File: src/rtl/instr_cycle_sequencer.sv
// Instruction-cycle control sequencer: walks fetch/decode/operand/execute pulses,
// issues one-cycle datapath strobes and waits on memory / arithmetic-unit replies.
module instr_cycle_sequencer #(
  parameter int unsigned TIMEOUT_CYCLES = 1023
) (
  input  logic       clk,
  input  logic       rst,
  input  logic       run,
  input  logic       step,
  input  logic       fault_clear,
  input  logic       mem_reply,
  input  logic       operate_reply,
  output logic [2:0] pulse,
  output logic       do_pulse,
  output logic       do_start_to_select,
  output logic       do_addr1_to_select,
  output logic       do_addr2_to_select,
  output logic       do_start_inc,
  output logic       do_c_to_operator,
  output logic       do_mem_to_c,
  output logic       do_move_c_to_a,
  output logic       do_move_c_to_b,
  output logic       mem_read_pulse,
  output logic       operate_pulse,
  output logic       busy,
  output logic       instr_done,
  output logic       fault
);

  localparam int unsigned TW = $clog2(TIMEOUT_CYCLES + 1);

  typedef enum logic [4:0] {
    IDLE, FETCH_SEL, FETCH_RD, FETCH_WAIT, FETCH_LOAD, DECODE,
    OP1_RD, OP1_WAIT, OP1_LOAD, MOVE_A, OP2_RD, OP2_WAIT, OP2_LOAD,
    MOVE_B, EXEC, EXEC_WAIT, FAULT
  } state_e;

  typedef struct packed {
    logic do_pulse;
    logic start_to_select;
    logic addr1_to_select;
    logic addr2_to_select;
    logic start_inc;
    logic c_to_operator;
    logic mem_to_c;
    logic move_c_to_a;
    logic move_c_to_b;
    logic mem_read;
    logic operate;
  } strobe_t;

  state_e          state_q, state_d;
  logic [TW-1:0]   cnt_q, cnt_d;
  logic            single_q, single_d;
  strobe_t         strobe_q, strobe_d;
  logic [2:0]      pulse_q, pulse_d;
  logic            busy_q, busy_d;
  logic            done_q, done_d;
  logic            fault_q, fault_d;
  logic            is_wait, reply;

  // NOTE: every flop is updated with <= so all registers see pre-edge values.
  always_ff @(posedge clk) begin
    if (rst) begin
      state_q  <= IDLE;
      cnt_q    <= '0;
      single_q <= 1'b0;
      strobe_q <= '0;
      pulse_q  <= 3'd0;
      busy_q   <= 1'b0;
      done_q   <= 1'b0;
      fault_q  <= 1'b0;
    end else begin
      state_q  <= state_d;
      cnt_q    <= cnt_d;
      single_q <= single_d;
      strobe_q <= strobe_d;
      pulse_q  <= pulse_d;
      busy_q   <= busy_d;
      done_q   <= done_d;
      fault_q  <= fault_d;
    end
  end

  // Each wait state listens only to its own reply line.
  assign is_wait = (state_q == FETCH_WAIT) || (state_q == OP1_WAIT) ||
                   (state_q == OP2_WAIT)   || (state_q == EXEC_WAIT);
  assign reply   = (state_q == EXEC_WAIT) ? operate_reply : mem_reply;

  // NOTE: defaults first so no path through the case leaves a signal unassigned (no latches).
  always_comb begin
    state_d  = state_q;
    cnt_d    = '0;
    single_d = single_q;
    if (is_wait && !reply) begin
      if (cnt_q == TW'(TIMEOUT_CYCLES - 1)) state_d = FAULT;
      else                                  cnt_d   = cnt_q + 1'b1;
    end
    case (state_q)
      IDLE: begin
        if (run) begin
          state_d  = FETCH_SEL;
          single_d = 1'b0;
        end else if (step) begin
          state_d  = FETCH_SEL;
          single_d = 1'b1;
        end
      end
      FETCH_SEL:  state_d = FETCH_RD;
      FETCH_RD:   state_d = FETCH_WAIT;
      FETCH_WAIT: if (reply) state_d = FETCH_LOAD;
      FETCH_LOAD: state_d = DECODE;
      DECODE:     state_d = OP1_RD;
      OP1_RD:     state_d = OP1_WAIT;
      OP1_WAIT:   if (reply) state_d = OP1_LOAD;
      OP1_LOAD:   state_d = MOVE_A;
      MOVE_A:     state_d = OP2_RD;
      OP2_RD:     state_d = OP2_WAIT;
      OP2_WAIT:   if (reply) state_d = OP2_LOAD;
      OP2_LOAD:   state_d = MOVE_B;
      MOVE_B:     state_d = EXEC;
      EXEC:       state_d = EXEC_WAIT;
      EXEC_WAIT: begin
        if (reply) begin
          if (run && !single_q) begin
            state_d = FETCH_SEL;
          end else begin
            state_d  = IDLE;
            single_d = 1'b0;
          end
        end
      end
      FAULT:      if (fault_clear) state_d = IDLE;
      default:    state_d = IDLE;
    endcase
  end

  // Outputs are decoded from the next state so they line up with the state register.
  always_comb begin
    strobe_d = '0;
    pulse_d  = pulse_q;
    busy_d   = (state_d != IDLE) && (state_d != FAULT);
    fault_d  = (state_d == FAULT);
    done_d   = (state_q == EXEC_WAIT) && operate_reply;
    case (state_d)
      FETCH_SEL:  begin pulse_d = 3'd0; strobe_d.do_pulse = 1'b1; strobe_d.start_to_select = 1'b1; end
      FETCH_RD:   begin pulse_d = 3'd1; strobe_d.do_pulse = 1'b1; strobe_d.mem_read = 1'b1; end
      FETCH_WAIT: pulse_d = 3'd2;
      FETCH_LOAD: strobe_d.mem_to_c = 1'b1;
      DECODE: begin
        strobe_d.do_pulse        = 1'b1;
        strobe_d.addr1_to_select = 1'b1;
        strobe_d.start_inc       = 1'b1;
        strobe_d.c_to_operator   = 1'b1;
      end
      OP1_RD:     begin pulse_d = 3'd3; strobe_d.do_pulse = 1'b1; strobe_d.mem_read = 1'b1; end
      OP1_WAIT:   pulse_d = 3'd4;
      OP1_LOAD:   begin strobe_d.mem_to_c = 1'b1; strobe_d.addr2_to_select = 1'b1; end
      MOVE_A:     begin strobe_d.do_pulse = 1'b1; strobe_d.move_c_to_a = 1'b1; end
      OP2_RD:     begin pulse_d = 3'd5; strobe_d.do_pulse = 1'b1; strobe_d.mem_read = 1'b1; end
      OP2_WAIT:   pulse_d = 3'd6;
      OP2_LOAD:   strobe_d.mem_to_c = 1'b1;
      MOVE_B:     begin strobe_d.do_pulse = 1'b1; strobe_d.move_c_to_b = 1'b1; end
      EXEC:       begin pulse_d = 3'd7; strobe_d.do_pulse = 1'b1; strobe_d.operate = 1'b1; end
      EXEC_WAIT:  pulse_d = 3'd0;
      default:    ;
    endcase
  end

  assign pulse              = pulse_q;
  assign do_pulse           = strobe_q.do_pulse;
  assign do_start_to_select = strobe_q.start_to_select;
  assign do_addr1_to_select = strobe_q.addr1_to_select;
  assign do_addr2_to_select = strobe_q.addr2_to_select;
  assign do_start_inc       = strobe_q.start_inc;
  assign do_c_to_operator   = strobe_q.c_to_operator;
  assign do_mem_to_c        = strobe_q.mem_to_c;
  assign do_move_c_to_a     = strobe_q.move_c_to_a;
  assign do_move_c_to_b     = strobe_q.move_c_to_b;
  assign mem_read_pulse     = strobe_q.mem_read;
  assign operate_pulse      = strobe_q.operate;
  assign busy               = busy_q;
  assign instr_done         = done_q;
  assign fault              = fault_q;

endmodule

File: config.mk
export PLATFORM = asap7
export DESIGN_NAME = instr_cycle_sequencer
export DESIGN_NICKNAME = d
export VERILOG_FILES = /design/src/rtl/instr_cycle_sequencer.sv
export SDC_FILE = /design/constraint.sdc
export NUM_CORES = 1
export LEC_CHECK = 0
export CAP_MARGIN = 5
export CELL_PAD_IN_SITES_DETAIL_PLACEMENT = 1
export CELL_PAD_IN_SITES_GLOBAL_PLACEMENT = 2
export CORE_MARGIN = 1.5
export CORE_UTILIZATION = 45
export CORNER = BC
export CTS_BUF_LIST = BUFx8_ASAP7_75t_R
export CTS_CLUSTER_SIZE = 24
export DETAILED_ROUTE_END_ITERATION = 12
export DONT_BUFFER_PORTS = 1
export PLACE_DENSITY_LB_ADDON = 0.1
export SLEW_MARGIN = 20
export SYNTH_ARGS = -nofsm -noshare
export SYNTH_HDL_FRONTEND = slang
export SYNTH_SLANG_ARGS = --single-unit
File: constraint.sdc
# times in ps, capacitances in fF
create_clock -name clk -period 708 [get_ports clk]
set_input_delay 0 -clock clk [delete_from_list [all_inputs] [get_ports clk]]
set_output_delay 0 -clock clk [all_outputs]
set_load 2 [all_outputs]
Word-level counts from Yosys, hierarchy flattened
Cells that the tools add are included.
{"block": "word_totals", "reg_bits": 33, "out_inout_bits": 17, "word_cells": 104}
{"block": "classes", "addsub": 1, "n_eq_ne": 37, "n_mux": 28, "n_bitwise": 1, "reduce_logical": 19}
{"op": "one-hot mux 5 bit (17 select lines)", "count": 1}
{"op": "equality test 5 x 4 -> 1 bit (second input constant)", "count": 16}
{"op": "2-to-1 mux 5 bit", "count": 9}
{"op": "equality test 5 x 3 -> 1 bit (second input constant)", "count": 8}
{"op": "one-hot mux 3 bit (8 select lines)", "count": 1}
{"op": "equality test 5 x 2 -> 1 bit (second input constant)", "count": 4}
{"op": "2-to-1 mux 1 bit", "count": 15}
{"op": "adder 10 x 1 -> 10 bit (second input constant)", "count": 1}
{"op": "equality test 10 bit (second input constant)", "count": 1}
{"op": "equality test 5 x 1 -> 1 bit (second input constant)", "count": 2}
{"op": "equality test 5 bit (second input constant)", "count": 2}
{"op": "OR reduction 3 bit", "count": 3}
{"op": "nonzero test 8 bit", "count": 1}
{"op": "OR reduction 8 bit", "count": 1}
{"op": "logical NOT 5 bit", "count": 1}
{"op": "!= test 5 bit (second input constant)", "count": 1}
{"op": "nonzero test 5 bit", "count": 1}
{"op": "logical AND 1 bit", "count": 4}
{"op": "!= test 2 bit (second input constant)", "count": 2}
{"op": "AND reduction 4 bit", "count": 1}
{"op": "logical OR 1 bit", "count": 3}
{"op": "!= test 3 bit (second input constant)", "count": 1}
{"op": "logical NOT 1 bit", "count": 2}
{"op": "2-to-1 mux 2 bit", "count": 1}
{"op": "other kinds (4)", "count": 4}

Depth between registers and ports, before layout
Gate-level depths: netlist of run 1.
{"block": "logic_depth", "ltp_word": 12, "mapped_depth": 9, "ltp_nobuf": 8}

Worst setup path before layout of run 1
No wires, ideal clock.
{"block": "synth_path", "path_type": "reg2reg", "start": "reg cnt_q[1]", "end": "reg pulse_q[2], in the netlist pulse[2]", "arrival_time_ps": 238.2, "path_slack_ps": 457.4, "stages_incl_launch_ff": 10, "n_path_buf": 1, "path_cell_list": "DFFHQNx1 > OR4x1 > OR5x1 > BUFx3 > OR3x1 > OA211x2 > AO21x1 > AO221x2 > NAND2x2 > AOI211x1"}
{"block": "synth_via", "elab_chain_cells": 9}
{"item": "from (decl)", "line_no": "53", "text": "logic [TW-1:0] cnt_q, cnt_d;"}
{"item": "from (signal assigned)", "line_no": "75", "text": "cnt_q <= cnt_d;"}
{"item": "equality test 10 bit *", "line_no": "96", "text": "if (cnt_q == TW'(TIMEOUT_CYCLES - 1)) state_d = FAULT;"}
{"item": "2-to-1 mux 5 bit *", "line_no": "96"}
{"item": "2-to-1 mux 5 bit *", "line_no": "95", "text": "if (is_wait && !reply) begin"}
{"item": "2-to-1 mux 5 bit", "line_no": "104", "text": "end else if (step) begin"}
{"item": "2-to-1 mux 5 bit", "line_no": "101", "text": "if (run) begin"}
{"item": "one-hot mux 5 bit (17 select lines) *", "line_no": "99", "text": "case (state_q)"}
{"item": "equality test 5 x 1 -> 1 bit or equality test 5 x 4 -> 1 bit (tied branches)", "line_no": "145", "text": "case (state_d)"}
{"item": "OR reduction 2 bit (no line)"}
{"item": "one-hot mux 3 bit (8 select lines) or nonzero test 8 bit (tied branches)"}
{"item": "to (signal assigned)", "line_no": "78", "text": "pulse_q <= pulse_d;"}
{"item": "to (decl)", "line_no": "56", "text": "logic [2:0] pulse_q, pulse_d;"}
Mark *: on every way between the ends. The rest lies on a longest branch, timed or not.
A chain may end at the register's enable or synchronous reset.

Worst setup path in the final report of run 1
Same ends and word-level chain as after synthesis.

==> reports/qor.yml, run 1 <==
cts:
  tritoncts: "built"
  cts.root.buffer_cell: "BUFx8"
  clk_pin_slew_ps: 11
  numCtsBuffers: 5
  cts_setup_buffers: 0
  cts_resized: 0
  clock_latency_ps: 35
  clk_path_buf_depth: 2
  clock_sinks: 30
  cts_max_level: 2
final_layout:
  finalNonFillerCells: 254
  syn_to_final_growth_pct: 12.92
  layout_commonest_cell: "DFFHQNx1"
  layout.nets: 208
  final_cell_mix: "30 x DFFHQNx1, 26 x INVx1, 19 x AND2x2"
  diodes: 0
  final_cell_area_um2: 26.26
  layout-drive-gt1-share_pct: 37.62
grt:
  use_m4_pct: 2.484
  grt_pass1_vias: 1529
  grt-ovfl-total: 0
  grt_use_m3_pct: 10.66
  gr-usage-m2_pct: 13.33
  gr-max-usage-layer: "M2"
  grt_start_max_net_pins: 18
  grt_pass1_wl_um: 744
  grt_usage_pct: 5.797
outcome:
  status: "complete, no violations"
detailed_routing:
  ant_nets: 0
  drt_iter0_markers: 32
  post-route-drc-count: 0
  dr.pass1.iters: 4
  totalWireLength_um: 471
  dr_total_vias: 1632
  routedWlPerCell_um: 1.854
  vias_per_cell: 6.425
sta:
  maxSlewHeadroom_pct: 69.43
  holdWs_ps: 1.521
  setup_tns_ps: 0
  setup_viol: 0
  min_period_over_period_pct: 37.10
  fmaxAchievable_mhz: 3807
  slew_viol_final: 0
  skew_ps: 1.505
  hold_viol_final: 0
  finalCriticalPeriod_ps: 262.7
  rsz0062_at_grt: "false"
  worstMarginPinSlew_ps: 97.81
worst_hold_path:
  min_from: "operate_reply"
  worst_hold_path_type: "in2reg"
synth:
  ys_seq_elements: 30
  syn-cell-area_um2: 23.26
  synth_cell_types: 35
  synth_seq_area_share_pct: 37.62
  syn_area_per_cell_um2: 0.1250
  yosysWarnings: 1
  syn_inst: 186
  synth_fp_nets: 193
setup_path:
  r2r_start: "cnt_q[1]"
  crit_type: "reg2reg"
  worstPathMaxFanout: 5
  end_kind: "register"
  crit_chain: "OR4x1 > OR5x1 > OR3x1 > OA211x2 > AO21x1 > AO221x2 > AND3x1 > AOI211x1"
  critical_path_arrival_ps: 287
  crit_slowest_cell: "OR5x1"
  critical_path.max_stage_delay_ps: 49
  crit_start: "cnt_q[1]"
  required_ps: 732
  start_kind: "register"
floorplan:
  start_util_pct: 46.47
  die-area_um2: 103.8
  coreArea_um2: 50.04
  fp.dieH_um: 10.19
  io_pins: 24
  die_x_um: 10.19
  num_rows: 26
pwr:
  power.leakage_nw: 16.18
  peakVddDrop_mv: 1.663
  power-per-cell-area_mw_per_mm2: 7804
placed_design:
  port_buffers: 0
  routabilityCongestion: 0.5151
  placed_area_um2: 23.82
  dp_hpwl_um: 350.9
  place_inst: 229
job:
  cap_violations: 0
## routing by layer
| layer | up-vias | wire length (µm) |
|---|---|---|
| M1 | 657 | - |
| M2 | 866 | 202 |
| M3 | 93 | 210 |
| M4 | 16 | 43 |
| M5 | 0 | 14 |
| M6 | 0 | 0 |
| M7 | - | 0 |
## cell type report
cell class	instances	area (µm²)
clock buffer	6	1.050
clock inverter	2	0.1458
fill	346	23.78
inverter	26	1.137
multi-input combinational	121	12.42
sequential	30	8.748
tap	52	1.516
timing repair buffer	17	1.239
## where the power goes
group	switching [W]	internal (W)	total [W]	leakage, nW
sequential	0.00000563	0.0000751	0.0000808	4.91
clock	0.0000245	0.0000395	0.0000640	1.01
combinational	0.0000317	0.0000285	0.0000602	10.3
## repair_timing
| action | in CTS | in global routing |
|---|---|---|
| endpoints found under the hold margin | 26 | 0 |
| setup endpoints to repair | 0 | 0 |
| hold buffers | 17 | 0 |
## logic make-up after synthesis
kind of cell           Yosys count  share of synthesized area, %
flip-flops                      30                         37.62
AO/OA/AOI/OAI                   36                         18.75
XOR/XNOR                         3                         2.069
buffers and inverters           35                         8.966
AND/OR/NAND/NOR                 82                         32.60
## critical path: cells and delay by family, from the launching register on
family | cells | cell delay [ps]
compound gates | 4 | 85
flops | 1 | 47
simple gates | 4 | 117
## registers in the layout, summed over array words and instances (netlist names)
register and cells:
do_pulse 1, operate_pulse 1, do_addr2_to_select 1, busy 1, mem_read_pulse 1, state_q 5
do_move_c_to_b 1, instr_done 1, do_move_c_to_a 1, cnt_q 10, do_start_to_select 1, single_q 1
do_addr1_to_select 1, pulse 3, do_mem_to_c 1
## per-stage QoR
step                setup slack, ps  power [W]  utilization (%)
finish                        445.3  0.0002049            52.48
global route                  441.8  0.0002106            52.48
detailed placement            444.1  0.0001395            47.61
global placement              445.9  0.0001397            47.61
CTS                           447.1  0.0002060            52.48
floorplan                     457.4  0.0001348                -
## path summary, 6_finish.rpt
kind	end	slack [ps]	cells after the start
setup reg to reg	pulse[2]	445	8
setup / recovery	pulse[2]	445	8
hold / removal	instr_done	2	4
hold reg to reg	cnt_q[5]	48	2
## synthesized netlist by cell type (all sizes together)
| library cell | n | share of area [%] |
|---|---|---|
| OAI22 | 3 | 1.9 |
| OA31 | 1 | 0.94 |
| AOI211 | 1 | 0.75 |
| XOR2 | 3 | 2.1 |
| DFFHQN | 30 | 38 |
| OA21 | 6 | 2.6 |
| AO32 | 3 | 1.6 |
| OR2 | 10 | 3.8 |
| AO221 | 2 | 1.3 |
| OR3 | 7 | 2.6 |
| AND2 | 19 | 7.1 |
| OR4 | 1 | 0.44 |
| OA211 | 1 | 0.50 |
| BUF | 9 | 4.1 |
| OR5 | 1 | 0.50 |
| OAI21 | 3 | 1.5 |
| NOR3 | 1 | 0.69 |
| AND5 | 1 | 0.50 |
| INV | 26 | 4.9 |
| OA22 | 3 | 1.9 |
| NOR2 | 6 | 2.5 |
| AO21 | 7 | 2.6 |
| AOI21 | 5 | 2.5 |
| OA33 | 1 | 0.63 |
| AND4 | 7 | 3.3 |
| AND3 | 17 | 6.4 |
| NAND2 | 12 | 4.8 |
No activity file was read; power rests on OpenSTA's default activity.
==> run 2, diff against run 1 <==
CORE_UTILIZATION = 41   (was 45)
clock period = 250 ps   (was 708 ps; I/O delays follow)
==> run 2 against run 1 <==
Compared with the run above: via count up 4.2%; wire length up 1.1%; setup slack worse by 440 ps; critical path depth unchanged; clock power rose to 2.8 times the previous value; critical endpoint unchanged; largest cell class unchanged; largest power group unchanged.
==> reports/qor.yml, run 2 (synthesized netlist as in run 1, its figures left out) <==
setup_path:
  critical_path_arrival_ps: 270
  end_kind: "register"
  reg2regPathDepth: 8
  crit_type: "reg2reg"
  required_ps: 275
  start_kind: "register"
  worstPathMaxFanout: 10
pwr:
  power-per-cell-area_mw_per_mm2: 21430
  power_w: 0.0005943
  power.leakage_nw: 18.38
  peakVddDrop_mv: 3.751
grt:
  grt_pass1_vias: 1662
  grt_usage_pct: 5.439
  grt_pass1_wl_um: 780
  gr-max-usage-layer: "M2"
  grt_use_m3_pct: 10.31
  grt_start_max_net_pins: 12
  grt-ovfl-total: 0
  gr-usage-m2_pct: 12.41
  use_m4_pct: 2.300
floorplan:
  die-area_um2: 110.9
  num_rows: 27
  io_pins: 24
  fp.dieH_um: 10.53
  start_util_pct: 42.50
  coreArea_um2: 54.72
  die_x_um: 10.53
cts:
  cts_max_level: 2
  tritoncts: "built"
  clock_latency_ps: 36
  clk_path_buf_depth: 2
  clock_sinks: 30
  cts_resized: 0
  numCtsBuffers: 5
  clk_pin_slew_ps: 10
  cts.root.buffer_cell: "BUFx8"
sta:
  min_period_over_period_pct: 98.19
  skew_ps: 1.645
  hold_viol_final: 0
  rsz0062_at_grt: "false"
  worstMarginPinSlew_ps: 63.88
  setup_viol: 0
  slew_viol_final: 0
  fmaxAchievable_mhz: 4074
  maxSlewHeadroom_pct: 80.04
  finalCriticalPeriod_ps: 245.5
  setup_tns_ps: 0
final_layout:
  final_cell_mix: "30 x DFFHQNx1, 26 x INVx1, 19 x AND2x2"
  final_cell_area_um2: 27.73
  top_register: "cnt_q"
  layout-drive-gt1-share_pct: 42.20
  largest_reg_flops: 10
  syn_to_final_growth_pct: 19.25
  n_fill_cell: 391
  diodes: 0
  layout_commonest_cell: "DFFHQNx1"
  layout.nets: 224
detailed_routing:
  m2Wirelength_um: 209
  drt_iter0_markers: 37
  post-route-drc-count: 0
  routedWlPerCell_um: 1.750
  dr.pass1.iters: 2
  ant_nets: 0
  dr_total_vias: 1701
  vias_per_cell: 6.254
  wl_m3_um: 221
  totalWireLength_um: 476
  m4WireLength_um: 35
job:
  cap_violations: 0
worst_hold_path:
  worst_hold_path_type: "in2reg"
  min_path_cells: 4
placed_design:
  dp_hpwl_um: 362.1
  port_buffers: 0
  routabilityCongestion: 0.5270
  placed_area_um2: 25.28
outcome:
  status: "complete, no violations"
run 2: changes by cell type in the layout (fill, tap and decap cells not counted):
cell   delta
BUFx3    +17
BUFx2     -1
run 2: layout make-up:
cell class | instances | area [µm²] | share of cell area [%]
multi-input combinational | 121 | 12.42 | 44.80
clock inverter | 2 | 0.1458 | 0.5258
clock buffer | 6 | 1.050 | 3.785
sequential | 30 | 8.748 | 31.55
timing repair buffer | 33 | 2.654 | 9.569
inverter | 26 | 1.137 | 4.101
tap | 54 | 1.575 | 5.678
run 2: per-layer routing:
layer  share of wire, %  up-vias
M2                   44      934
M6                    0        0
M7                    0        -
M5                  1.9        0
M1                    -      689
M3                   46       67
M4                  7.4       11
run 2: timing repair:
action                                 4_1_cts  5_1_grt
hold buffers                                16        0
setup endpoints to repair                    0        1
endpoints found under the hold margin       26        0
setup buffers                                0        1
run 2: worst max-delay path, stage by stage (launching register included):
cell      delay, ps
DFFHQNx1         60
AND2x2           30
AND4x1           19
AO221x1          25
OA211x2          25
AO21x1           19
AO221x2          29
AND3x1           15
AOI211x1         11
run 2: worst paths after layout:
| path | startpoint | to | slack [ps] |
|---|---|---|---|
| setup reg to reg | state_q[3] | pulse[2] | 5 |
| hold reg to reg | pulse[0] | pulse[0] | 48 |
| setup / recovery | state_q[3] | pulse[2] | 5 |
| hold / removal | fault_clear | state_q[4] | 0.7 |
run 2: where the power goes:
group          leakage [nW]  total [W]  internal (W)  switching, W
registers              4.91   0.000225      0.000213     0.0000119
logic                  12.5   0.000188     0.0000916     0.0000960
clock network          1.01   0.000182      0.000112     0.0000703
run 2: metrics by stage:
stage / utilization [%] / setup WS [ps] / hold WS (ps) / cells
6_report: 50.68 / 4.536 / 0.7219 / 272
5_1_grt: 50.68 / 0.08551 / 1.133 / 272
4_1_cts: 50.52 / 3.846 / 0.3518 / 271
3_5_place_dp: 46.20 / 3.128 / -3.924 / 247
3_3_place_gp: 46.20 / 4.782 / -3.983 / 247
2_1_floorplan: - / 0.4494 / -0.5375 / 186
==> run 3, diff against run 2 <==
CORE_UTILIZATION = 35   (was 41)
==> run 3 against run 2 <==
Compared with the run above: non-clock buffer count grew 4; die area is 12% higher; flip-flop and latch count did not move.
==> reports/qor.yml, run 3 (synthesized netlist as in run 1, its figures left out) <==
floorplan:
  die-area_um2: 124.3
  coreArea_um2: 63.42
  die_x_um: 11.15
  io_pins: 24
  num_rows: 29
  start_util_pct: 36.67
  fp.dieH_um: 11.15
final_layout:
  regArea_um2: 8.748
  largest_reg_flops: 10
  final_cell_mix: "30 x DFFHQNx1, 27 x INVx1, 21 x BUFx3"
  layout_commonest_cell: "DFFHQNx1"
  layout.nets: 228
  top_register: "cnt_q"
  n_fill_cell: 434
  syn_to_final_growth_pct: 21.07
  diodes: 0
  layout-drive-gt1-share_pct: 42.79
  final_cell_area_um2: 28.15
  multiInputGateArea_um2: 12.42
setup_path:
  r2r_slack_ps: 7
  crit_start: "cnt_q[8]"
  reg2regPathDepth: 8
  crit_type: "reg2reg"
  reg2reg_to: "pulse[2]"
  cp-endpoint: "pulse[2]"
  required_ps: 275
  worstPathMaxFanout: 4
  critical_path_arrival_ps: 268
  end_kind: "register"
  start_kind: "register"
  r2r_start: "cnt_q[8]"
grt:
  grt_pass1_vias: 1732
  grt_pass1_wl_um: 819
  grt-ovfl-total: 0
  grt_start_max_net_pins: 12
  grt_usage_pct: 5.270
detailed_routing:
  routedWlPerCell_um: 1.846
  dr.pass1.iters: 4
  ant_nets: 0
  wl_m3_um: 260
  dr_total_vias: 1672
  m2Wirelength_um: 208
  post-route-drc-count: 0
  vias_per_cell: 5.971
  drt_iter0_markers: 33
  totalWireLength_um: 517
  m4WireLength_um: 30
pwr:
  peakVddDrop_mv: 3.816
  power_w: 0.0005863
  power_frac_seq_pct: 38.3
  switchingPower_w: 0.0001736
  share_comb_of_total_power_pct: 31.5
  power-per-cell-area_mw_per_mm2: 20820
  power.leakage_nw: 19.02
  internal_power_w: 0.0004126
  swShare_pct: 29.61
  pwr-share-clk_pct: 30.2
sta:
  rsz0062_at_grt: "false"
  hold_viol_final: 0
  finalCriticalPeriod_ps: 243.2
  slew_viol_final: 0
  skew_ps: 1.564
  setup_tns_ps: 0
  fmaxAchievable_mhz: 4113
  maxSlewHeadroom_pct: 79.06
  min_period_over_period_pct: 97.26
  worstMarginPinSlew_ps: 67.00
  setup_viol: 0
placed_design:
  port_buffers: 0
  dp_hpwl_um: 400.7
  routabilityCongestion: 0.5239
  placed_area_um2: 25.75
cts:
  numCtsBuffers: 5
  clk_pin_slew_ps: 10
  cts_resized: 0
  cts.root.buffer_cell: "BUFx8"
  tritoncts: "built"
  clk_path_buf_depth: 2
  clock_latency_ps: 35
  clock_sinks: 30
  cts_max_level: 2
worst_hold_path:
  min_path_cells: 4
  worst_hold_path_type: "in2reg"
job:
  cap_violations: 0
outcome:
  status: "complete, no violations"
[run 3: worst max-delay path, cell delays in order (launching register included)]
cell	delay, ps
DFFHQNx1	42
OR4x1	26
OR5x1	40
OR3x1	23
OA211x2	29
AO21x1	19
AO221x2	28
AND3x1	15
AOI211x1	10
[run 3: metrics by stage]
| step | util [%] | cells | hold slack [ps] | setup slack, ps |
|---|---|---|---|---|
| after CTS | 44.25 | 279 | 0.1982 | 3.106 |
| after detailed placement | 40.60 | 255 | -3.772 | 2.493 |
| after floorplan | - | 186 | -0.5375 | 0.4494 |
| after global routing | 44.39 | 280 | 1.479 | 0.6709 |
| after global placement | 40.60 | 255 | -3.068 | 5.503 |
| final | 44.39 | 280 | 0.7654 | 6.845 |
[run 3: metal layers]
metal	vias to the layer above	part of all wire, %	global-route usage [%]
M1	697	-	-
M2	900	40	10.56
M3	57	50	11.23
M4	18	5.8	1.786
M5	0	3.5	1.844
M6	0	0	0
M7	-	0	0
[run 3: worst min path at each step]
stage                  startpoint          to  slack, ps
floorplan           operate_reply  instr_done       -0.5
global placement              rst        busy         -3
detailed placement            rst        busy         -4
CTS                 operate_reply  instr_done        0.2
global route          fault_clear  state_q[4]          1
finish              operate_reply  instr_done        0.8
[run 3: area by class of cell]
| class | count | area share (%) |
|---|---|---|
| clock buffers | 6 | 3.729 |
| inverters | 26 | 4.039 |
| repair buffers | 37 | 10.67 |
| clock inverters | 2 | 0.3625 |
| well taps | 58 | 6.007 |
| flip-flops and latches | 30 | 31.07 |
| multi-input cells | 121 | 44.12 |
[run 3: power by group through the flow]
stage | clock [W] | sequential (W) | combinational (W)
CTS | 0.000180 | 0.000225 | 0.000187
detailed placement | 0 | 0.000230 | 0.000177
global route | 0.000186 | 0.000225 | 0.000193
global placement | 0 | 0.000230 | 0.000177
floorplan | 0 | 0.000230 | 0.000151
finish | 0.000177 | 0.000224 | 0.000185
[run 3: repair_timing]
item                       CTS  global route
hold endpoints to repair    26             0
setup buffers                0             1
setup endpoints to repair    0             1
hold buffers                16             0
